This design was run with a modified .lib file in place of the original IHP SG13G2 PDK's. Gate delays, capacitances and power were changed (see the excerpt below), so these are not the results of the original IHP SG13G2. The PDK's .lef, .gds and wire RC files are unchanged.

`src/rtl/alu_system_controller.sv`:
```
// Hardwired control unit for ALU_System: fetches a 16-bit instruction as two
// byte reads into the IR, then decodes and drives every datapath select.
module alu_system_controller (
  input  logic        Clock,
  input  logic        Reset,
  input  logic [15:0] IROut,
  output logic [2:0]  RF_OutASel,
  output logic [2:0]  RF_OutBSel,
  output logic [1:0]  RF_FunSel,
  output logic [3:0]  RF_RSel,
  output logic [3:0]  RF_TSel,
  output logic [3:0]  ALU_FunSel,
  output logic [1:0]  ARF_OutCSel,
  output logic [1:0]  ARF_OutDSel,
  output logic [1:0]  ARF_FunSel,
  output logic [3:0]  ARF_RegSel,
  output logic        IR_LH,
  output logic        IR_Enable,
  output logic [1:0]  IR_Funsel,
  output logic        Mem_WR,
  output logic        Mem_CS,
  output logic [1:0]  MuxASel,
  output logic [1:0]  MuxBSel,
  output logic        MuxCSel,
  output logic        Halted,
  output logic [2:0]  SeqState,
  output logic [7:0]  InstrCount
);

  localparam logic [2:0] S_INIT    = 3'd0;
  localparam logic [2:0] S_FETCH_L = 3'd1;
  localparam logic [2:0] S_FETCH_H = 3'd2;
  localparam logic [2:0] S_EXEC0   = 3'd3;
  localparam logic [2:0] S_EXEC1   = 3'd4;
  localparam logic [2:0] S_HALT    = 3'd5;

  localparam logic [3:0] OP_LDI = 4'h0;
  localparam logic [3:0] OP_LDM = 4'h1;
  localparam logic [3:0] OP_STM = 4'h2;
  localparam logic [3:0] OP_ADD = 4'h3;
  localparam logic [3:0] OP_BRA = 4'h4;
  localparam logic [3:0] OP_HLT = 4'hF;

  logic [2:0] state;
  logic [2:0] next_state;
  logic [2:0] decode_state;
  logic [7:0] instr_count;
  logic       halted;
  logic       retire;
  logic [3:0] opcode;
  logic [1:0] rd;
  logic [1:0] rs;
  logic [3:0] rd_onehot;
  logic       unused_imm;

  assign opcode     = IROut[15:12];
  assign rd         = IROut[11:10];
  assign rs         = IROut[9:8];
  assign rd_onehot  = 4'b1000 >> rd;
  assign unused_imm = ^IROut[7:0];

  // While Reset is held the outputs show the INIT (clear-all) decode.
  assign decode_state = Reset ? S_INIT : state;

  assign retire = ((state == S_EXEC0) || (state == S_EXEC1)) &&
                  ((next_state == S_FETCH_L) || (next_state == S_HALT));

  // State, retired-instruction counter and halt flag.
  always_ff @(posedge Clock) begin
    if (Reset) begin
      state       <= S_INIT;
      instr_count <= 8'd0;
      halted      <= 1'b0;
    end else begin
      state  <= next_state;
      halted <= (next_state == S_HALT);
      if (retire) instr_count <= instr_count + 8'd1;
    end
  end

  assign SeqState   = state;
  assign InstrCount = instr_count;
  assign Halted     = halted;

  // Next-state and control decode.
  always_comb begin
    next_state  = state;
    RF_OutASel  = 3'b000;
    RF_OutBSel  = 3'b000;
    RF_FunSel   = 2'b00;
    RF_RSel     = 4'b0000;
    RF_TSel     = 4'b0000;
    ALU_FunSel  = 4'b0000;
    ARF_OutCSel = 2'b00;
    ARF_OutDSel = 2'b00;
    ARF_FunSel  = 2'b00;
    ARF_RegSel  = 4'b0000;
    IR_LH       = 1'b0;
    IR_Enable   = 1'b0;
    IR_Funsel   = 2'b00;
    Mem_WR      = 1'b0;
    Mem_CS      = 1'b1;
    MuxASel     = 2'b00;
    MuxBSel     = 2'b00;
    MuxCSel     = 1'b0;
    case (decode_state)
      S_INIT: begin
        RF_RSel    = 4'b1111;
        RF_FunSel  = 2'b11;
        ARF_RegSel = 4'b1110;
        ARF_FunSel = 2'b11;
        next_state = S_FETCH_L;
      end
      S_FETCH_L, S_FETCH_H: begin
        ARF_OutDSel = 2'b10;
        Mem_CS      = 1'b0;
        IR_Enable   = 1'b1;
        IR_LH       = (decode_state == S_FETCH_H);
        IR_Funsel   = 2'b10;
        ARF_RegSel  = 4'b1000;
        ARF_FunSel  = 2'b01;
        next_state  = (decode_state == S_FETCH_L) ? S_FETCH_H : S_EXEC0;
      end
      S_EXEC0: begin
        next_state = S_FETCH_L;
        case (opcode)
          OP_LDI: begin
            MuxASel   = 2'b10;
            RF_RSel   = rd_onehot;
            RF_FunSel = 2'b10;
          end
          OP_LDM, OP_STM: begin
            MuxBSel    = 2'b10;
            ARF_RegSel = 4'b0100;
            ARF_FunSel = 2'b10;
            next_state = S_EXEC1;
          end
          OP_ADD: begin
            RF_OutASel = {1'b1, rd};
            RF_OutBSel = {1'b1, rs};
            ALU_FunSel = 4'b0100;
            MuxASel    = 2'b00;
            RF_RSel    = rd_onehot;
            RF_FunSel  = 2'b10;
          end
          OP_BRA: begin
            MuxBSel    = 2'b10;
            ARF_RegSel = 4'b1000;
            ARF_FunSel = 2'b10;
          end
          OP_HLT:  next_state = S_HALT;
          default: next_state = S_FETCH_L;
        endcase
      end
      S_EXEC1: begin
        next_state  = S_FETCH_L;
        ARF_OutDSel = 2'b00;
        case (opcode)
          OP_LDM: begin
            Mem_CS    = 1'b0;
            MuxASel   = 2'b01;
            RF_RSel   = rd_onehot;
            RF_FunSel = 2'b10;
          end
          OP_STM: begin
            RF_OutASel = {1'b1, rd};
            MuxCSel    = 1'b0;
            ALU_FunSel = 4'b0000;
            Mem_CS     = 1'b0;
            Mem_WR     = 1'b1;
          end
          default: ;
        endcase
      end
      S_HALT:  next_state = S_HALT;
      default: next_state = S_INIT;
    endcase
  end

endmodule
```
`config.mk`:
```
export PLATFORM = ihp-sg13g2
export DESIGN_NAME = alu_system_controller
export DESIGN_NICKNAME = d
export VERILOG_FILES = /design/src/rtl/alu_system_controller.sv
export SDC_FILE = /design/constraint.sdc
export NUM_CORES = 1
export LEC_CHECK = 0
export BUFFER_PORTS_ARGS = -buffer_cell sg13g2_buf_2
export CAP_MARGIN = 30
export CELL_PAD_IN_SITES_DETAIL_PLACEMENT = 0
export CELL_PAD_IN_SITES_GLOBAL_PLACEMENT = 1
export CORE_MARGIN = 20
export CORE_UTILIZATION = 29
export CTS_BUF_LIST = sg13g2_buf_16
export DETAILED_ROUTE_END_ITERATION = 16
export GPL_ROUTABILITY_DRIVEN = 0
export GPL_TIMING_DRIVEN = 0
export LIB_FILES = /design/modified/sg13g2_stdcell_typ_1p20V_25C.lib
export MAX_ROUTING_LAYER = Metal4
export PLACE_DENSITY_LB_ADDON = 0.2
export SLEW_MARGIN = 20
export SYNTH_ARGS = -nofsm -noshare
export SYNTH_HDL_FRONTEND = slang
export SYNTH_SLANG_ARGS = --single-unit
```
`constraint.sdc`:
```
create_clock -name Clock -period 0.82 [get_ports Clock]
set_clock_uncertainty 0.05 [all_clocks]
set_input_delay 0.041 -clock Clock [delete_from_list [all_inputs] [get_ports Clock]]
set_output_delay 0.041 -clock Clock [all_outputs]
set_load 0.02 [all_outputs]
```
`ihp-sg13g2_excerpts/config.mk`:
```
# Some lines of ihp-sg13g2/config.mk
# The design's config.mk overrides what is set with ?=.
export DONT_USE_CELLS += \
sg13g2_lgcp_1 \
sg13g2_sighold \
sg13g2_slgcp_1 \
sg13g2_dfrbp_2
export MIN_ROUTING_LAYER    ?= Metal2
export MAX_ROUTING_LAYER    ?= Metal5
```
`ihp-sg13g2_excerpts/tech.lef`:
```
# Some lines of ihp-sg13g2/lef/sg13g2_tech.lef
LAYER Metal1
  TYPE ROUTING ;
  DIRECTION HORIZONTAL ;
  PITCH 0.42 ;
  WIDTH 0.16 ;
END Metal1
LAYER Metal2
  TYPE ROUTING ;
  DIRECTION VERTICAL ;
  PITCH 0.48 ;
  WIDTH 0.20 ;
END Metal2
LAYER Metal3
  TYPE ROUTING ;
  DIRECTION HORIZONTAL ;
  PITCH 0.42 ;
  WIDTH 0.20 ;
END Metal3
LAYER Metal4
  TYPE ROUTING ;
  DIRECTION VERTICAL ;
  PITCH 0.48 ;
  WIDTH 0.20 ;
END Metal4
LAYER Metal5
  TYPE ROUTING ;
  DIRECTION HORIZONTAL ;
  PITCH 0.42 ;
  WIDTH 0.20 ;
END Metal5
# Some lines of ihp-sg13g2/lef/sg13g2_stdcell.lef
SITE CoreSite
  CLASS CORE ;
  SIZE 0.48 BY 3.78 ;
END CoreSite
```
`ihp-sg13g2_excerpts/setRC.tcl`:
```
# Some lines of ihp-sg13g2/setRC.tcl
# kohm/um and pF/um, for estimates until the routed wires are extracted.
set_layer_rc -layer Metal2 -resistance 2.53519E-03 -capacitance 1.69121E-04
set_layer_rc -layer Metal3 -resistance 1.54329E-03 -capacitance 1.82832E-04
set_layer_rc -layer Metal4 -resistance 6.31424E-04 -capacitance 1.66454E-04
set_layer_rc -layer Metal5 -resistance 6.84051E-04 -capacitance 8.57431E-05
set_wire_rc -signal -resistance 2.07259E-03 -capacitance 1.73072E-04
set_wire_rc -clock -resistance 2.48603E-03 -capacitance 1.44812E-04
```
`ihp-sg13g2_excerpts/modified/cells.lib`:
```
/* modified .lib (not the original values) */
/* An excerpt, not the whole library; the values are the modified ones that the flow read. Cells:
   for some kinds of gate, the type with the most total area after synthesis of run 1. Some cells of
   the worst setup path after synthesis of run 1 are included. Delay tables are given for some arcs
   of that path, cut to the rows and columns near its slews and loads. Further tables are examples,
   with their first few index points only. Other cells, attributes and tables are omitted. */
/* /design/modified/sg13g2_stdcell_typ_1p20V_25C.lib (modified) */
library (sg13g2_stdcell_typ_1p20V_25C) {
  delay_model : table_lookup;
  capacitive_load_unit (1,pf);
  leakage_power_unit : "1pW";
  time_unit : "1ns";
  voltage_unit : "1V";
  nom_voltage : 1.2;
  power_lut_template (POWER_7x7ds1) {
    variable_1 : input_transition_time;
    variable_2 : total_output_net_capacitance;
  }
  lu_table_template (TIMING_DELAY_7x7ds1) {
    variable_1 : input_net_transition;
    variable_2 : total_output_net_capacitance;
  }
  power_lut_template (passive_POWER_7x1ds1) {
    variable_1 : input_transition_time;
  }
  cell (sg13g2_a21o_1) {
    area : 12.7008;
    cell_leakage_power : 96.5606;
    pin (X) {
      direction : "output";
      function : "((A1*A2)+B1)";
      max_capacitance : 0.3;
      timing () {
        related_pin : "A1";
        timing_sense : positive_unate;
        timing_type : combinational;
        cell_rise (TIMING_DELAY_7x7ds1) {
          index_1 ("0.0186, 0.0966, 0.174");
          index_2 ("0.001, 0.0234, 0.039");
          values ( \
            "0.0565381, 0.106022, 0.136831", \
            "0.0816501, 0.131221, 0.162016", \
            "0.0994469, 0.149804, 0.180622" \
          );
        }
      }
    }
    pin (A1) {
      direction : "input";
      capacitance : 0.00250017;
    }
    pin (A2) {
      direction : "input";
      capacitance : 0.00258275;
    }
    pin (B1) {
      direction : "input";
      capacitance : 0.0024211;
    }
  }
  cell (sg13g2_and2_1) {
    area : 9.072;
    cell_leakage_power : 103.208;
    pin (X) {
      direction : "output";
      function : "(A*B)";
      max_capacitance : 0.3;
      timing () {
        related_pin : "A";
        timing_sense : positive_unate;
        timing_type : combinational;
        cell_rise (TIMING_DELAY_7x7ds1) {
          index_1 ("0.0186, 0.0966, 0.174");
          index_2 ("0.001, 0.0234");
          values ( \
            "0.0603307, 0.122925", \
            "0.0896234, 0.153103", \
            "0.108846, 0.173077" \
          );
        }
      }
    }
    pin (A) {
      direction : "input";
      capacitance : 0.00193235;
    }
    pin (B) {
      direction : "input";
      capacitance : 0.00192745;
    }
  }
  cell (sg13g2_buf_1) {
    area : 7.2576;
    cell_leakage_power : 81.6346;
    pin (X) {
      direction : "output";
      function : "A";
      max_capacitance : 0.3;
      internal_power () {
        related_pin : "A";
        rise_power (POWER_7x7ds1) {
          index_1 ("0.0186, 0.0966, 0.174");
          index_2 ("0.001, 0.0234");
          values ( \
            "0.00485726, 0.00520576", \
            "0.00462659, 0.00491224", \
            "0.00465888, 0.00486843" \
          );
        }
      }
    }
    pin (A) {
      direction : "input";
      capacitance : 0.00210495;
    }
  }
  cell (sg13g2_buf_8) {
    area : 23.5872;
    pin (X) {
      direction : "output";
      function : "A";
      max_capacitance : 2.4;
      timing () {
        related_pin : "A";
        timing_sense : positive_unate;
        timing_type : combinational;
        cell_rise (TIMING_DELAY_7x7ds1) {
          index_1 ("0.0966, 0.174");
          index_2 ("0.001, 0.1872");
          values ( \
            "0.0918049, 0.164341", \
            "0.11591, 0.190371" \
          );
        }
      }
    }
    pin (A) {
      direction : "input";
      capacitance : 0.00796618;
    }
  }
  cell (sg13g2_dfrbpq_1) {
    area : 48.9888;
    cell_leakage_power : 255.258;
    pin (Q) {
      direction : "output";
      function : "IQ";
      max_capacitance : 0.3;
      timing () {
        related_pin : "CLK";
        timing_sense : non_unate;
        timing_type : rising_edge;
        cell_rise (TIMING_DELAY_7x7ds1) {
          index_1 ("0.0186, 0.0966");
          index_2 ("0.0234, 0.039");
          values ( \
            "0.190538, 0.22779", \
            "0.223344, 0.260695" \
          );
        }
      }
    }
    pin (CLK) {
      direction : "input";
      capacitance : 0.00229883;
      internal_power () {
        rise_power (passive_POWER_7x1ds1) {
          index_1 ("0.0186, 0.0966, 0.174");
          values ( \
            "0.00740136, 0.00714254, 0.00716022" \
          );
        }
      }
    }
    pin (D) {
      direction : "input";
      capacitance : 0.00117828;
    }
    pin (RESET_B) {
      direction : "input";
      capacitance : 0.00422193;
    }
    ff (IQ,IQN) {
      clear : "RESET_B'";
      clocked_on : "CLK";
      next_state : "D";
    }
  }
  cell (sg13g2_inv_1) {
    area : 5.4432;
    cell_leakage_power : 43.4722;
    pin (Y) {
      direction : "output";
      function : "!(A)";
      max_capacitance : 0.3;
      timing () {
        related_pin : "A";
        timing_sense : negative_unate;
        timing_type : combinational;
        cell_rise (TIMING_DELAY_7x7ds1) {
          index_1 ("0.0186, 0.0966");
          index_2 ("0.001, 0.0234");
          values ( \
            "0.0129558, 0.053485", \
            "0.025095, 0.0802488" \
          );
        }
      }
    }
    pin (A) {
      direction : "input";
      capacitance : 0.00321154;
    }
  }
  cell (sg13g2_mux2_1) {
    area : 18.144;
    cell_leakage_power : 189.681;
    pin (X) {
      direction : "output";
      function : "(!S*A0)+(S*A1)";
      max_capacitance : 0.3;
      timing () {
        related_pin : "A0";
        timing_sense : positive_unate;
        timing_type : combinational;
        cell_rise (TIMING_DELAY_7x7ds1) {
          index_1 ("0.0186, 0.0966, 0.174");
          index_2 ("0.001, 0.0234, 0.039");
          values ( \
            "0.0839835, 0.159055, 0.206242", \
            "0.121735, 0.19716, 0.24445", \
            "0.147425, 0.2238, 0.271242" \
          );
        }
      }
    }
    pin (A0) {
      direction : "input";
      capacitance : 0.00316983;
    }
    pin (A1) {
      direction : "input";
      capacitance : 0.00328846;
    }
    pin (S) {
      direction : "input";
      capacitance : 0.00575735;
    }
  }
  cell (sg13g2_nand2_1) {
    area : 7.2576;
    pin (Y) {
      direction : "output";
      function : "!(A*B)";
      max_capacitance : 0.3;
      timing () {
        related_pin : "B";
        timing_sense : negative_unate;
        timing_type : combinational;
        cell_fall (TIMING_DELAY_7x7ds1) {
          index_1 ("0.0966, 0.174");
          index_2 ("0.001, 0.0234");
          values ( \
            "0.0465616, 0.128747", \
            "0.0576975, 0.15316" \
          );
        }
      }
    }
    pin (A) {
      direction : "input";
      capacitance : 0.00274163;
    }
    pin (B) {
      direction : "input";
      capacitance : 0.00282921;
    }
  }
  cell (sg13g2_nand2b_1) {
    area : 9.072;
    cell_leakage_power : 120.901;
    pin (Y) {
      direction : "output";
      function : "!(!A_N*B)";
      max_capacitance : 0.3;
    }
    pin (A_N) {
      direction : "input";
      capacitance : 0.00213007;
    }
    pin (B) {
      direction : "input";
      capacitance : 0.0028741;
    }
  }
  cell (sg13g2_nor2_1) {
    area : 7.2576;
    cell_leakage_power : 39.8033;
    pin (Y) {
      direction : "output";
      function : "!(A+B)";
      max_capacitance : 0.3;
      internal_power () {
        related_pin : "B";
        rise_power (POWER_7x7ds1) {
          index_1 ("0.0186, 0.0966");
          index_2 ("0.001, 0.0234");
          values ( \
            "0.00203968, 0.00242118", \
            "0.00196351, 0.00218989" \
          );
        }
      }
    }
    pin (A) {
      direction : "input";
      capacitance : 0.00243254;
    }
    pin (B) {
      direction : "input";
      capacitance : 0.00233525;
    }
  }
  cell (sg13g2_nor4_1) {
    area : 10.8864;
    pin (Y) {
      direction : "output";
      function : "!(A+B+C+D)";
      max_capacitance : 0.3;
      timing () {
        related_pin : "B";
        timing_sense : negative_unate;
        timing_type : combinational;
        cell_rise (TIMING_DELAY_7x7ds1) {
          index_1 ("0.0186, 0.0966, 0.174");
          index_2 ("0.001, 0.0234");
          values ( \
            "0.102095, 0.347591", \
            "0.125152, 0.371778", \
            "0.140571, 0.391102" \
          );
        }
      }
    }
    pin (A) {
      direction : "input";
      capacitance : 0.0023894;
    }
    pin (B) {
      direction : "input";
      capacitance : 0.0024024;
    }
    pin (C) {
      direction : "input";
      capacitance : 0.00237786;
    }
    pin (D) {
      direction : "input";
      capacitance : 0.00226607;
    }
  }
  cell (sg13g2_o21ai_1) {
    area : 9.072;
    cell_leakage_power : 63.32;
    pin (Y) {
      direction : "output";
      function : "!((A1+A2)*B1)";
      max_capacitance : 0.3;
      timing () {
        related_pin : "A1";
        timing_sense : negative_unate;
        timing_type : combinational;
        cell_rise (TIMING_DELAY_7x7ds1) {
          index_1 ("0.0186, 0.0966");
          index_2 ("0.001, 0.0234, 0.039");
          values ( \
            "0.0427786, 0.143121, 0.21183", \
            "0.0610229, 0.16386, 0.23275" \
          );
        }
      }
    }
    pin (A1) {
      direction : "input";
      capacitance : 0.00360756;
    }
    pin (A2) {
      direction : "input";
      capacitance : 0.00357444;
    }
    pin (B1) {
      direction : "input";
      capacitance : 0.0034343;
    }
  }
  cell (sg13g2_or2_1) {
    area : 9.072;
    cell_leakage_power : 59.7454;
    pin (X) {
      direction : "output";
      function : "(A+B)";
      max_capacitance : 0.3;
      timing () {
        related_pin : "A";
        timing_sense : positive_unate;
        timing_type : combinational;
        cell_rise (TIMING_DELAY_7x7ds1) {
          index_1 ("0.0186, 0.0966");
          index_2 ("0.001, 0.0234");
          values ( \
            "0.0512937, 0.11133", \
            "0.0851127, 0.145625" \
          );
        }
      }
    }
    pin (A) {
      direction : "input";
      capacitance : 0.00254281;
    }
    pin (B) {
      direction : "input";
      capacitance : 0.00236603;
    }
  }
  cell (sg13g2_tiehi) {
    area : 7.2576;
    cell_leakage_power : 49.3562;
    pin (L_HI) {
      direction : "output";
      function : "1";
    }
  }
  cell (sg13g2_xnor2_1) {
    area : 14.5152;
    cell_leakage_power : 114.913;
    pin (Y) {
      direction : "output";
      function : "!(A^B)";
      max_capacitance : 0.3;
      timing () {
        related_pin : "A";
        timing_sense : non_unate;
        timing_type : combinational;
        cell_rise (TIMING_DELAY_7x7ds1) {
          index_1 ("0.0186, 0.0966");
          index_2 ("0.001, 0.0234");
          values ( \
            "0.0407971, 0.139811", \
            "0.0614534, 0.163937" \
          );
        }
      }
    }
    pin (A) {
      direction : "input";
      capacitance : 0.00539692;
    }
    pin (B) {
      direction : "input";
      capacitance : 0.00488478;
    }
  }
}
```
# results with the modified .lib
* The excerpt's cells in the synthesized netlist of run 1
Instances and area:
- dfrbpq_1 | number 12, area 587.9 um^2
- buf_1 | number 21, area 152.4 um^2
- nor2_1 | number 16, area 116.1 um^2
- mux2_1 | number 6, area 108.9 um^2
- nor4_1 | number 9, area 98.0 um^2
- a21o_1 | number 6, area 76.2 um^2
- and2_1 | number 7, area 63.5 um^2
- nand2b_1 | number 6, area 54.4 um^2
- nand2_1 | number 7, area 50.8 um^2
- buf_8 | number 2, area 47.2 um^2
- or2_1 | number 5, area 45.4 um^2
- inv_1 | number 7, area 38.1 um^2
- o21ai_1 | number 2, area 18.1 um^2
- xnor2_1 | number 1, area 14.5 um^2
- tiehi | number 1, area 7.3 um^2
- types not in the excerpt (16) | number 48, area 489.8 um^2
- total | number 156, area 1968.5 um^2

* Worst setup path after synthesis of run 1, arc by arc
No wires, ideal clock.
Launch: path type reg-to-output, launch clock arrival 0.0000 ns
Arcs:
- dfrbpq_1 | timing arc CLK to Q, edges rise to rise, input slew 0.0000 ns, output load 0.0305 pF, cell delay 0.1996 ns, output arrival 0.1996 ns
- buf_8 | timing arc A to X, edges rise to rise, input slew 0.1131 ns, output load 0.0284 pF, cell delay 0.1077 ns, output arrival 0.3073 ns
- nor2b_1 | timing arc B_N to Y, edges rise to rise, input slew 0.0312 ns, output load 0.0117 pF, cell delay 0.1287 ns, output arrival 0.4361 ns
- nand2_1 | timing arc B to Y, edges rise to fall, input slew 0.1062 ns, output load 0.0073 pF, cell delay 0.0716 ns, output arrival 0.5076 ns
- nor4_1 | timing arc B to Y, edges fall to rise, input slew 0.0536 ns, output load 0.0222 pF, cell delay 0.3448 ns, output arrival 0.8525 ns
- nand2b_1 | timing arc A_N to Y, edges rise to rise, input slew 0.3882 ns, output load 0.0200 pF, cell delay 0.1584 ns, output arrival 1.0109 ns
End of the path: arrival 1.0109 ns, required time 0.7290 ns, setup slack -0.2819 ns

# results with the modified .lib
==> impl_results.md, run 1 <==
- Final setup margin: -250.0 ps
- Yosys warns: 1
- Fin Hold WS: 113.3 ps
- Tightest Pin Transition: 216.7 ps
- Crit path max fanout: 3
- Clock group share of total power: 0.321
- Max-fanout violation count: 0
- First-pass GRT wire length: 9108 um
- Worst Path Required: 790 ps
- Crit path kind: register to register
- CP arrival: 1040 ps
- Synth area leader: dfrbpq_1
- Cell Area, Synth: 1969 um^2
- Via Count: 1,336
- Layout area overhead: 91.52%
- Detail Placement HPWL: 4529 um
- Initial antenna violation count: 0
- IO Pins: 71
- Final WL: 6245 um
- Endpoint type of the worst setup path: register
- Die span in x: 122.4 um
- DRC viols: 0
- Placed Area: 2711 um^2
- Fillers: 369
- Tap cell count: 0
- Final Net Count: 287
- Status: complete, but fails checks
- Fin area: 3770 um^2
- Vias in the first global route: 1,403
- RSZ-0062 raised after global routing: true
- Startpoint types: register
- CTS Buf Count: 3
- Placed insts: 233
- CORE AREA: 6516 um^2
- Skew-Pair Late Insertion Delay: 120 ps
- Cell Count, Final, Fillers Out: 268
- Reg power frac: 0.302
- Number of synthesized register bits: 12
- IO Port Bufs: 46
- # diodes: 0
- Logic pwr share: 0.377
- Netlist cell types: 31
- Int Pwr: 0.001399 W
- Final period util: 1.305
- Post-Place Worst Slack: -271.4 ps
- # clock sinks: 12
- Worst min-delay path startpoint: IROut[12]
- Initial Utilization: 0.3021
- Die height: 122.4 um
- Area used by multi-input combinational logic: 1301 um^2
- Synth Flop Type: dfrbpq_1
- Hold_buf cts: 0
- DR iter-0 viols: 64
- Top cell type's share of synthesized area: 0.2986
- Slew headroom: 0.9136
- Hold Vio Cnt, Final: 0
- Total power: 0.001924 W
- Fraction of layout cells with a size suffix above 1: 0.4216
- Sw Pwr: 0.0005252 W
- Post-route ant nets: 0
- Drt via density: 4.985
- Slew Viols, Final: 0
- CTS Root Cell: buf_16
- Final setup vio count: 37
- Sequential share of the synthesized area: 0.2986
- Worst r2r src: SeqState[1]$_SDFF_PP0_
- Period minus WS final: 1070 ps
- Switching Fraction: 0.2730
- Total GRT Usage: 0.07722
- Hold Crit Class: primary input to register
- Top cells by area, synth: dfrbpq_1 30%, buf_1 7.7%, nor2_1 5.9%
- FF+latch area: 596.9 um^2
- GRT overflow: 0
- PD cells: 510.4 nW/um^2
- Rows: 21
- Leak: 164.7 nW
- Setup crit start: SeqState[1]$_SDFF_PP0_
- DIE AREA: 14,980 um^2
- Peak Freq: 934.6 MHz
- Total of max-cap violations: 0
- Routed wire per std cell: 23.30 um
- Failing checks: setup timing
- Syn Inst Count: 156
- Worst IR Drop VDD: 3888 uV
- Clk buf depth: 2
- CTS tree: done
- Syn avg cell area: 12.62 um^2
- H-tree depth: 1
- Reg clk slew, reported paths: 20 ps
- DR pass1 iterations: 4
- Pin count of the biggest net entering global routing: 9
==> area by class of cell <==
class / count / share of cell area
Buffer: 25 / 0.07170
Inverter: 7 / 0.01011
Clock inverter: 1 / 0.001444
Clock buffer: 3 / 0.03609
Timing Repair Buffer: 85 / 0.3272
Tie cell: 26 / 0.05005
Multi-Input combinational cell: 109 / 0.3450
Sequential cell: 12 / 0.1583
==> metal layers <==
metal / vias to the layer above / track usage / wire length, um
Metal3: 22 / 0.09026 / 2688
Metal5: - / - / 0
Metal1: 720 / - / -
Metal2: 594 / 0.1373 / 3401
Metal4: 0 / 0 / 156
==> stage by stage <==
step                setup TNS [ps]    util
finish                       -6478  0.5787
global route                 -8410  0.5787
CTS                          -5062  0.5358
detailed placement           -6563  0.4160
global placement             -2038  0.4082
floorplan                   -687.1       -
==> flip-flops by register name, indices dropped and copies added, names as in the netlist <==
name,cells
Halted,1
InstrCount,8
SeqState,3
==> critical path, stage by stage, from the launching register on <==
cell and delay, ps:
dfrbpq_2 160, buf_2 80, buf_8 70, nor2b_2 80
buf_1 100, nand2_2 50, buf_1 80, a221oi_1 120
mux2_1 190
==> cells by family after synthesis <==
group,Yosys count,synth area share
xor gates and xnor gates,2,0.01475
other,2,0.007374
DFF,12,0.2986
and+or+nand+nor,84,0.3899
buffers and inverters,33,0.1373
AOI/OAI and AO/OA,17,0.09674
muxes,6,0.05530
==> cells in the final DEF (no fill, tap or decap), drive strengths merged <==
| cell type | n |
|---|---|
| buf | 113 |
| nor2 | 17 |
| tielo | 14 |
| tiehi | 12 |
| dfrbpq | 12 |
| nor3 | 11 |
| nor4 | 9 |
| nor2b | 9 |
| inv | 8 |
| and2 | 7 |
| nand2 | 7 |
| a21o | 6 |
| mux2 | 6 |
| nand2b | 6 |
| nand3 | 5 |
| or2 | 5 |
| a21oi | 5 |
| and3 | 3 |
| a22oi | 2 |
| o21ai | 2 |
| or4 | 2 |
| nand4 | 2 |
| a221oi | 2 |
| xnor2 | 1 |
| xor2 | 1 |
| nand3b | 1 |
==> power by group through the flow <==
| stage | clock [W] | combinational [W] | sequential [W] |
|---|---|---|---|
| global route | 0.000650 | 0.000780 | 0.000586 |
| global placement | 0 | 0.000424 | 0.000585 |
| detailed placement | 0 | 0.000432 | 0.000586 |
| finish | 0.000618 | 0.000725 | 0.000582 |
| CTS | 0.000625 | 0.000638 | 0.000581 |
| floorplan | 0 | 0.000267 | 0.000596 |
==> worst paths after layout <==
kind	to	slack, ps	depth (start not counted)
worst max-delay path	InstrCount[3]$_SDFFE_PP0P_	-250	8
worst min-delay path	Halted$_SDFF_PP0_	110	4
worst max register to register	InstrCount[3]$_SDFFE_PP0P_	-250	8
worst min register to register	InstrCount[0]$_SDFFE_PP0P_	260	3
==> synth_stat cells (5+ instances only) <==
cell and instances:
and2_1 7, nor2b_1 9, nor3_1 11, mux2_1 6, a21o_1 6, nor4_1 9
nand2b_1 6, dfrbpq_1 12, a21oi_1 5, buf_1 21, inv_1 7, nand2_1 7
nor2_1 16, nand3_1 5, or2_1 5
==> timing repair <==
item	in CTS	in global routing
setup buffers	22	15
resized for setup	54	21
pin swaps	24	23
setup endpoints to repair	36	37
No activity file was read; power rests on OpenSTA's default activity.
==> run 2, diff against run 1 <==
--- a/config.mk
+++ b/config.mk
@@ -5,12 +5,13 @@
 export SDC_FILE = /design/constraint.sdc
 export NUM_CORES = 1
 export LEC_CHECK = 0
+export ABC_AREA = 1
 export BUFFER_PORTS_ARGS = -buffer_cell sg13g2_buf_2
 export CAP_MARGIN = 30
 export CELL_PAD_IN_SITES_DETAIL_PLACEMENT = 0
 export CELL_PAD_IN_SITES_GLOBAL_PLACEMENT = 1
 export CORE_MARGIN = 20
-export CORE_UTILIZATION = 29
+export CORE_UTILIZATION = 28
 export CTS_BUF_LIST = sg13g2_buf_16
 export DETAILED_ROUTE_END_ITERATION = 16
 export GPL_ROUTABILITY_DRIVEN = 0
# results with the modified .lib
==> run 2 against run 1 <==
Against the previous run: the run still ends with setup timing unresolved; synthesized area fell by 8.3%; global-route usage fell by 1.1 points; utilization fell by 6.3 points; first-iteration DRC count fell by 56%; clock power fell by 0.8%; routed wire length fell by 21%; fmax rose by 9.2%; critical path depth rose by 2; critical path type is now register to primary output.
==> impl_results.md, run 2 <==
- Die height: 120.3 um (-1.7%)
- CTS Root Cell: buf_16
- # clock sinks: 12 (unchanged)
- Layout area overhead: 72.06%
- Most frequent cells in the layout: 39 x buf_2, 34 x buf_1, 26 x nand2_1, 16 x buf_8, 14 x tielo
- Sw Pwr: 0.0004863 W (-7.4%)
- Synth Flop Type: dfrbpq_1
- Top cells by area, synth: dfrbpq_1 33%, nand2_1 13%, a21oi_1 9.5%
- Crit-path cells: inv_4 -> nand2_2 -> nor2_2 -> inv_2 -> nor2_2 -> nand3_1 -> buf_8 -> buf_1 -> nor2b_1 -> buf_2
- Logic pwr share: 0.323 (-0.054)
- Reg power frac: 0.324 (+0.022)
- Most common cell after layout, fill and taps aside: buf_2
- Fillers: 369 (unchanged)
- Peak Freq: 1021 MHz (+9.2%)
- Pin count of the biggest net entering global routing: 9 (unchanged)
- Number of synthesized register bits: 12 (unchanged)
- CP Depth: 10 (+2)
- Int Pwr: 0.001250 W (-11%)
- CTS Buf Count: 3 (unchanged)
- Max FFs per register: 8 (unchanged)
- Worst IR Drop VDD: 4050 uV (+4.2%)
- Endpoint type of the worst setup path: primary output
- Slew headroom: 0.9406 (+0.02705)
- Initial antenna violation count: 0 (unchanged)
- Total power: 0.001736 W (-9.8%)
- Tightest Pin Transition: 148.9 ps (-67.82 ps)
- Rows: 20 (-4.8%)
- DR iter-0 viols: 28 (-56%)
- Failing checks: setup timing
- DR pass1 iterations: 4 (unchanged)
- Period minus WS final: 979.5 ps (-90.49 ps)
- Hold Vio Cnt, Final: 0 (unchanged)
- Status: complete, but fails checks
- Crit path kind: register to primary output
- Drt via density: 4.558 (-8.6%)
- Clk buf depth: 2 (unchanged)
- Crit path max fanout: 6 (+3)
- Detail Placement HPWL: 3745 um (-17%)
- Synth area leader: dfrbpq_1
- IO Pins: 71 (unchanged)
- Die span in x: 120.3 um (-1.7%)
- Fraction of layout cells with a size suffix above 1: 0.3904 (-0.03120)
- CORE AREA: 6024 um^2 (-7.5%)
- DRC viols: 0 (unchanged)
- Startpoint types: register
- PD cells: 559.0 nW/um^2 (+9.5%)
- Reg-to-reg slack, setup: -80 ps (+170 ps)
- Final setup margin: -159.5 ps (+90.49 ps)
- Leak: 167.0 nW (+1.4%)
- Sequential share of the synthesized area: 0.3256 (+0.02700)
- Reg-to-Reg End: InstrCount[6]$_SDFFE_PP0P_
- Worst r2r src: SeqState[2]$_SDFF_PP0_
- Final WL: 4943 um (-21%)
- Via Count: 1,144 (-14%)
- Initial Utilization: 0.2997 (-0.002445)
- Crit path top cell by count: nor2_2
- Total GRT Usage: 0.06667 (-0.01056)
- Top cell type's share of synthesized area: 0.3256 (+0.02700)
- Final period util: 1.195 (-0.1104)
- Total of max-cap violations: 0 (unchanged)
- GRT overflow: 0 (unchanged)
- DIE AREA: 14,470 um^2 (-3.4%)
- Hold Crit Class: primary input to register
- Fin Hold WS: 44.93 ps (-68.35 ps)
- Worst Path Required: 730 ps (-60 ps)
- Vias in the first global route: 1,211 (-14%)
- FF+latch area: 593.3 um^2 (-0.61%)
- Hold Path Stages: 3 (-1)
- Final Net Count: 270 (-5.9%)
- Syn avg cell area: 11.96 um^2 (-5.3%)
- Largest stage delay on the critical path: 160 ps (-30 ps)
- # diodes: 0 (unchanged)
- Reg2reg path depth: 10 (+2)
- Final setup vio count: 30 (-19%)
- Max-fanout violation count: 0 (unchanged)
- Top-count cell post-synth: nand2_1
- Post-route ant nets: 0 (unchanged)
- RSZ-0062 raised after global routing: true
- Buf/Inv on CP: 5 (+1)
- Cell Area, Synth: 1805 um^2 (-8.3%)
- CP arrival: 890 ps (-150 ps)
- Syn Inst Count: 151 (-3.2%)
- Yosys warns: 1 (unchanged)
- Metal4 wire len: 15 um (-90%)
- Metal3 WL post-DR: 2213 um (-18%)
- Metal2 WL: 2714 um (-20%)
- Skew-Pair Late Insertion Delay: 120 ps (about the same)
- Routed wire per std cell: 19.69 um (-15%)
- Top cells by count, synth: 32 x nand2_1, 19 x a21oi_1, 18 x buf_1
- CTS tree: done
- First-pass GRT wire length: 7531 um (-17%)
- Reg clk slew, reported paths: 20 ps (about the same)
- Slew Viols, Final: 0 (unchanged)
- Setup crit start: SeqState[2]$_SDFF_PP0_
- Worst path top cell family by delay: buffers and inverters
- Netlist cell types: 25 (-19%)
- H-tree depth: 1 (unchanged)
- Setup crit end: RF_OutBSel[1]
- CP max stage cell: dfrbpq_2
- Tap cell count: 0 (unchanged)
- Clock group share of total power: 0.353 (+0.032)
- Area used by multi-input combinational logic: 1022 um^2 (-21%)
- IO Port Bufs: 47 (+2.2%)
- Switching Fraction: 0.2801 (+0.007162)
run 2: changes by cell type after synthesis, moves of 7 or more:
cell / previous run / this run
nand2_1: 7 / 32
nor4_1: 9 / 0
nor3_1: 11 / 2
and2_1: 7 / 0
a21oi_1: 5 / 19
nor2_1: 16 / 7
inv_1: 7 / 14
run 2: metal layers:
| layer | up-vias | global-route usage | part of all wire |
|---|---|---|---|
| Metal5 | - | - | 0 |
| Metal4 | 0 | 0 | 0.0030 |
| Metal3 | 4 | 0.07710 | 0.45 |
| Metal2 | 491 | 0.1194 | 0.55 |
| Metal1 | 649 | - | - |
run 2: power groups by stage:
stage	Clock [W]	Sequential, W	Combinational, W
floorplan	0	0.000581	0.000256
global placement	0	0.000574	0.000411
detailed placement	0	0.000574	0.000411
CTS	0.000626	0.000563	0.000539
global route	0.000649	0.000565	0.000606
finish	0.000613	0.000563	0.000560
run 2: worst min-delay path by stage:
stage | start | slack, ps | endpoint
floorplan | IROut[12] | 70 | MuxASel[1]
global placement | Reset | 100 | InstrCount[3]$_SDFFE_PP0P_
detailed placement | Reset | 90 | InstrCount[7]$_SDFFE_PP0P_
CTS | IROut[15] | 40 | Halted$_SDFF_PP0_
global route | IROut[15] | 60 | Halted$_SDFF_PP0_
finish | IROut[14] | 40 | Halted$_SDFF_PP0_
run 2: cell type report:
type                            instances  area share
Buffer                                 19     0.05724
Clock buffer                            3     0.04381
Clock inverter                          1    0.001752
Inverter                               17     0.03914
Multi-Input combinational cell        101      0.3289
Sequential cell                        12      0.1910
Tie cell                               26     0.06075
Timing Repair Buffer                   72      0.2775
run 2: per-stage QoR:
step | instance area [um^2] | setup slack [ps] | utilization | instances | TNS [ps]
global placement | 2449 | -74.36 | 0.4066 | 222 | -382.6
global route | 3106 | -228.2 | 0.5157 | 251 | -5211
floorplan | 2023 | -55.48 | - | 175 | -227.6
CTS | 3023 | -144.9 | 0.5018 | 250 | -2685
finish | 3106 | -159.5 | 0.5157 | 251 | -3042
detailed placement | 2457 | -209.5 | 0.4078 | 223 | -3268
run 2: worst reg2reg max path: cells and delay by family, from the launching register on:
family          cells  stage delay (ps)
flops               1              170
compound gates      2              110
buf+inv             5              270
simple gates        3              200
run 2: repair_timing:
action	4_1_cts	5_1_grt
setup buffers	23	7
pin swaps	15	9
gates resized for setup	28	10
cloned	0	0
hold endpoints to repair	2	0
hold buffers	1	0
setup endpoints to repair	22	38
run 2: cells by family after synthesis:
| kind of cell | Yosys count | share of synthesized area |
|---|---|---|
| buffers and inverters | 36 | 0.1578 |
| DFF | 12 | 0.3256 |
| and+or+nand+nor | 73 | 0.3457 |
| AOI/OAI and AO/OA | 23 | 0.1226 |
| xor gates and xnor gates | 5 | 0.04020 |
| other | 2 | 0.008040 |
==> run 3, diff against run 2 <==
--- a/config.mk
+++ b/config.mk
@@ -11,8 +11,8 @@
 export CELL_PAD_IN_SITES_DETAIL_PLACEMENT = 0
 export CELL_PAD_IN_SITES_GLOBAL_PLACEMENT = 1
 export CORE_MARGIN = 20
-export CORE_UTILIZATION = 28
-export CTS_BUF_LIST = sg13g2_buf_16
+export CORE_UTILIZATION = 29
+export CTS_BUF_LIST = sg13g2_buf_2 sg13g2_buf_4 sg13g2_buf_8
 export DETAILED_ROUTE_END_ITERATION = 16
 export GPL_ROUTABILITY_DRIVEN = 0
 export GPL_TIMING_DRIVEN = 0
# results with the modified .lib
==> run 3 against run 2 <==
Against the previous run: the run still ends with setup timing unresolved; sequential share of layout area barely moved; first-iteration DRC count rose by 11%; design area barely moved; combinational power rose by 10%; utilization rose by 0.60 points; routed wire length rose by 5.1%; worst hold slack got worse by 28 ps; largest cell class unchanged; highest routed layer unchanged.
==> impl_results.md, run 3 (synthesized netlist as in run 2, its figures left out) <==
- CP arrival: 950 ps (+60 ps)
- Final setup margin: -224.4 ps (-64.91 ps)
- IO Pins: 71 (unchanged)
- Worst Path Required: 730 ps (about the same)
- Final Net Count: 274 (+1.5%)
- Total of max-cap violations: 0 (unchanged)
- DRC viols: 0 (unchanged)
- End of the worst hold path: Halted$_SDFF_PP0_
- Reg2reg path depth: 10 (unchanged)
- Reg clk slew, reported paths: 40 ps (+20 ps)
- Clock group share of total power: 0.179 (-0.174)
- Vias in the first global route: 1,182 (-2.4%)
- Most frequent cells in the layout: 38 x buf_1, 36 x buf_2, 20 x nand2_1, 18 x buf_8, 15 x nand2_2
- Leak: 163.2 nW (-2.3%)
- Reg-to-Reg End: InstrCount[0]$_SDFFE_PP0P_
- DR pass1 iterations: 4 (unchanged)
- # diodes: 0 (unchanged)
- Hold Path Stages: 3 (unchanged)
- Metal2 WL: 2925 um (+7.8%)
- Hold Vio Cnt, Final: 0 (unchanged)
- Final setup vio count: 34 (+13%)
- Via Count: 1,155 (+0.96%)
- Slew headroom: 0.8977 (-0.04288)
- Tightest Pin Transition: 256.5 ps (+107.5 ps)
- H-tree depth: 1 (unchanged)
- Post-route ant nets: 0 (unchanged)
- Die span in x: 118.9 um (-1.2%)
- Endpoint type of the worst setup path: primary output
- Worst IR Drop VDD: 4838 uV (+19%)
- PD cells: 461.6 nW/um^2 (-17%)
- CORE AREA: 5951 um^2 (-1.2%)
- Crit path kind: register to primary output
- Reg power frac: 0.392 (+0.068)
- Failing checks: setup timing
- Logic pwr share: 0.430 (+0.107)
- Peak Freq: 957.5 MHz (-6.2%)
- Period minus WS final: 1044 ps (+64.91 ps)
- Layout area overhead: 71.96% (about the same)
- CTS tree: done
- Crit path max fanout: 5 (-1)
- Die height: 118.9 um (-1.2%)
- Most common cell after layout, fill and taps aside: buf_1
- Cell Count, Final, Fillers Out: 255 (+1.6%)
- Max FFs per register: 8 (unchanged)
- Reg-to-reg slack, setup: -140 ps (-60 ps)
- DR iter-0 viols: 31 (+11%)
- Final WL: 5194 um (+5.1%)
- Worst r2r src: SeqState[2]$_SDFF_PP0_
- Metal4 wire len: 44 um (+190%)
- CTS Root Cell: buf_4
- Final core utilization: 0.5216 (+0.005983)
- Clk buf depth: 2 (unchanged)
- First-pass GRT wire length: 7646 um (+1.5%)
- CTS Buf Count: 3 (unchanged)
- Skew-Pair Late Insertion Delay: 170 ps (+50 ps)
- Status: complete, but fails checks
- GRT overflow: 0 (unchanged)
- Final period util: 1.274 (+0.07916)
- Placed insts: 223 (unchanged)
- Metal3 WL post-DR: 2223 um (+0.45%)
- Drt via density: 4.529 (-0.62%)
- Rows: 20 (unchanged)
- Sw Pwr: 0.0004676 W (-3.9%)
- Switching Fraction: 0.3263 (+0.04619)
- RSZ-0062 raised after global routing: true
- Slew Viols, Final: 0 (unchanged)
- Detail Placement HPWL: 3772 um (+0.72%)
- Initial Utilization: 0.3034 (+0.003655)
- Fraction of layout cells with a size suffix above 1: 0.4000 (+0.009562)
- Routed wire per std cell: 20.37 um (+3.4%)
- # clock sinks: 12 (unchanged)
- Worst min-delay path startpoint: IROut[12]
- Pin count of the biggest net entering global routing: 9 (unchanged)
- Int Pwr: 0.0009653 W (-23%)
- Startpoint types: register
- Initial antenna violation count: 0 (unchanged)
- Total GRT Usage: 0.06929 (+0.002627)
- DIE AREA: 14,140 um^2 (-2.3%)
- Tap cell count: 0 (unchanged)
- Hold Crit Class: primary input to register
- Max-fanout violation count: 0 (unchanged)
- IO Port Bufs: 47 (unchanged)
run 3: changes by cell type in the layout (fill, tap and decap cells not counted), sizes merged:
cell         before  now
buf              93   96
inv              18   17
dlygate4sd3       1    3
run 3: how the worst max path moves through the flow:
stage,from,end,slack (ps),cells past startpoint
after floorplan,SeqState[1]$_SDFF_PP0_,RF_RSel[0],-60,6
after global placement,SeqState[1]$_SDFF_PP0_,RF_RSel[2],-90,9
after detailed placement,Reset,RF_RSel[2],-220,12
after CTS,SeqState[2]$_SDFF_PP0_,RF_RSel[2],-200,11
after global routing,SeqState[2]$_SDFF_PP0_,RF_RSel[1],-300,11
final,SeqState[2]$_SDFF_PP0_,RF_RSel[3],-220,8
run 3: stage by stage:
step                setup TNS [ps]  power [W]  hold WS [ps]  area [um^2]  setup slack [ps]
global route                 -7044   0.001520         23.45         3104            -299.2
CTS                          -3828   0.001398         8.008         2947            -196.6
finish                       -4715   0.001433         16.49         3104            -224.4
floorplan                   -227.6  0.0008375         70.88         2023            -55.48
global placement            -532.3  0.0009843         103.1         2449            -89.18
detailed placement           -3433  0.0009851         89.56         2457            -217.3
run 3: per-layer routing:
layer / global-route usage / vias to the layer above / share of wire
Metal3: 0.07955 / 10 / 0.43
Metal5: - / - / 0
Metal4: 0 / 0 / 0.0085
Metal1: - / 655 / -
Metal2: 0.1248 / 490 / 0.56
run 3: worst max-delay path, stage by stage, from the launching register on:
cell      delay, ps
dfrbpq_2        180
inv_4            20
buf_2            90
nor2_2           70
nand3_1         100
nor2_2           90
nor2_2           80
a21oi_2          70
buf_8            80
run 3: cell type report:
class	count	area [um^2]
inverters	17	125.2
repair buffers	76	934.4
tie cells	26	188.7
fillers	365	2847
clock buffers	4	52.62
flip-flops and latches	12	593.3
multi-input cells	101	1032
plain buffers	19	177.8
run 3: power groups by stage:
stage | Combinational, W | Clock [W] | Sequential, W
2_1_floorplan | 0.000256 | 0 | 0.000581
3_3_place_gp | 0.000411 | 0 | 0.000573
3_5_place_dp | 0.000412 | 0 | 0.000574
4_1_cts | 0.000569 | 0.000270 | 0.000560
5_1_grt | 0.000670 | 0.000288 | 0.000562
6_report | 0.000616 | 0.000256 | 0.000561
run 3: timing repair:
| action | in CTS | in global routing |
|---|---|---|
| gates resized for setup | 29 | 16 |
| endpoints found under the hold margin | 3 | 0 |
| pin swaps | 12 | 11 |
| setup buffers | 18 | 10 |
| setup endpoints to repair | 27 | 36 |
| hold buffers | 3 | 0 |
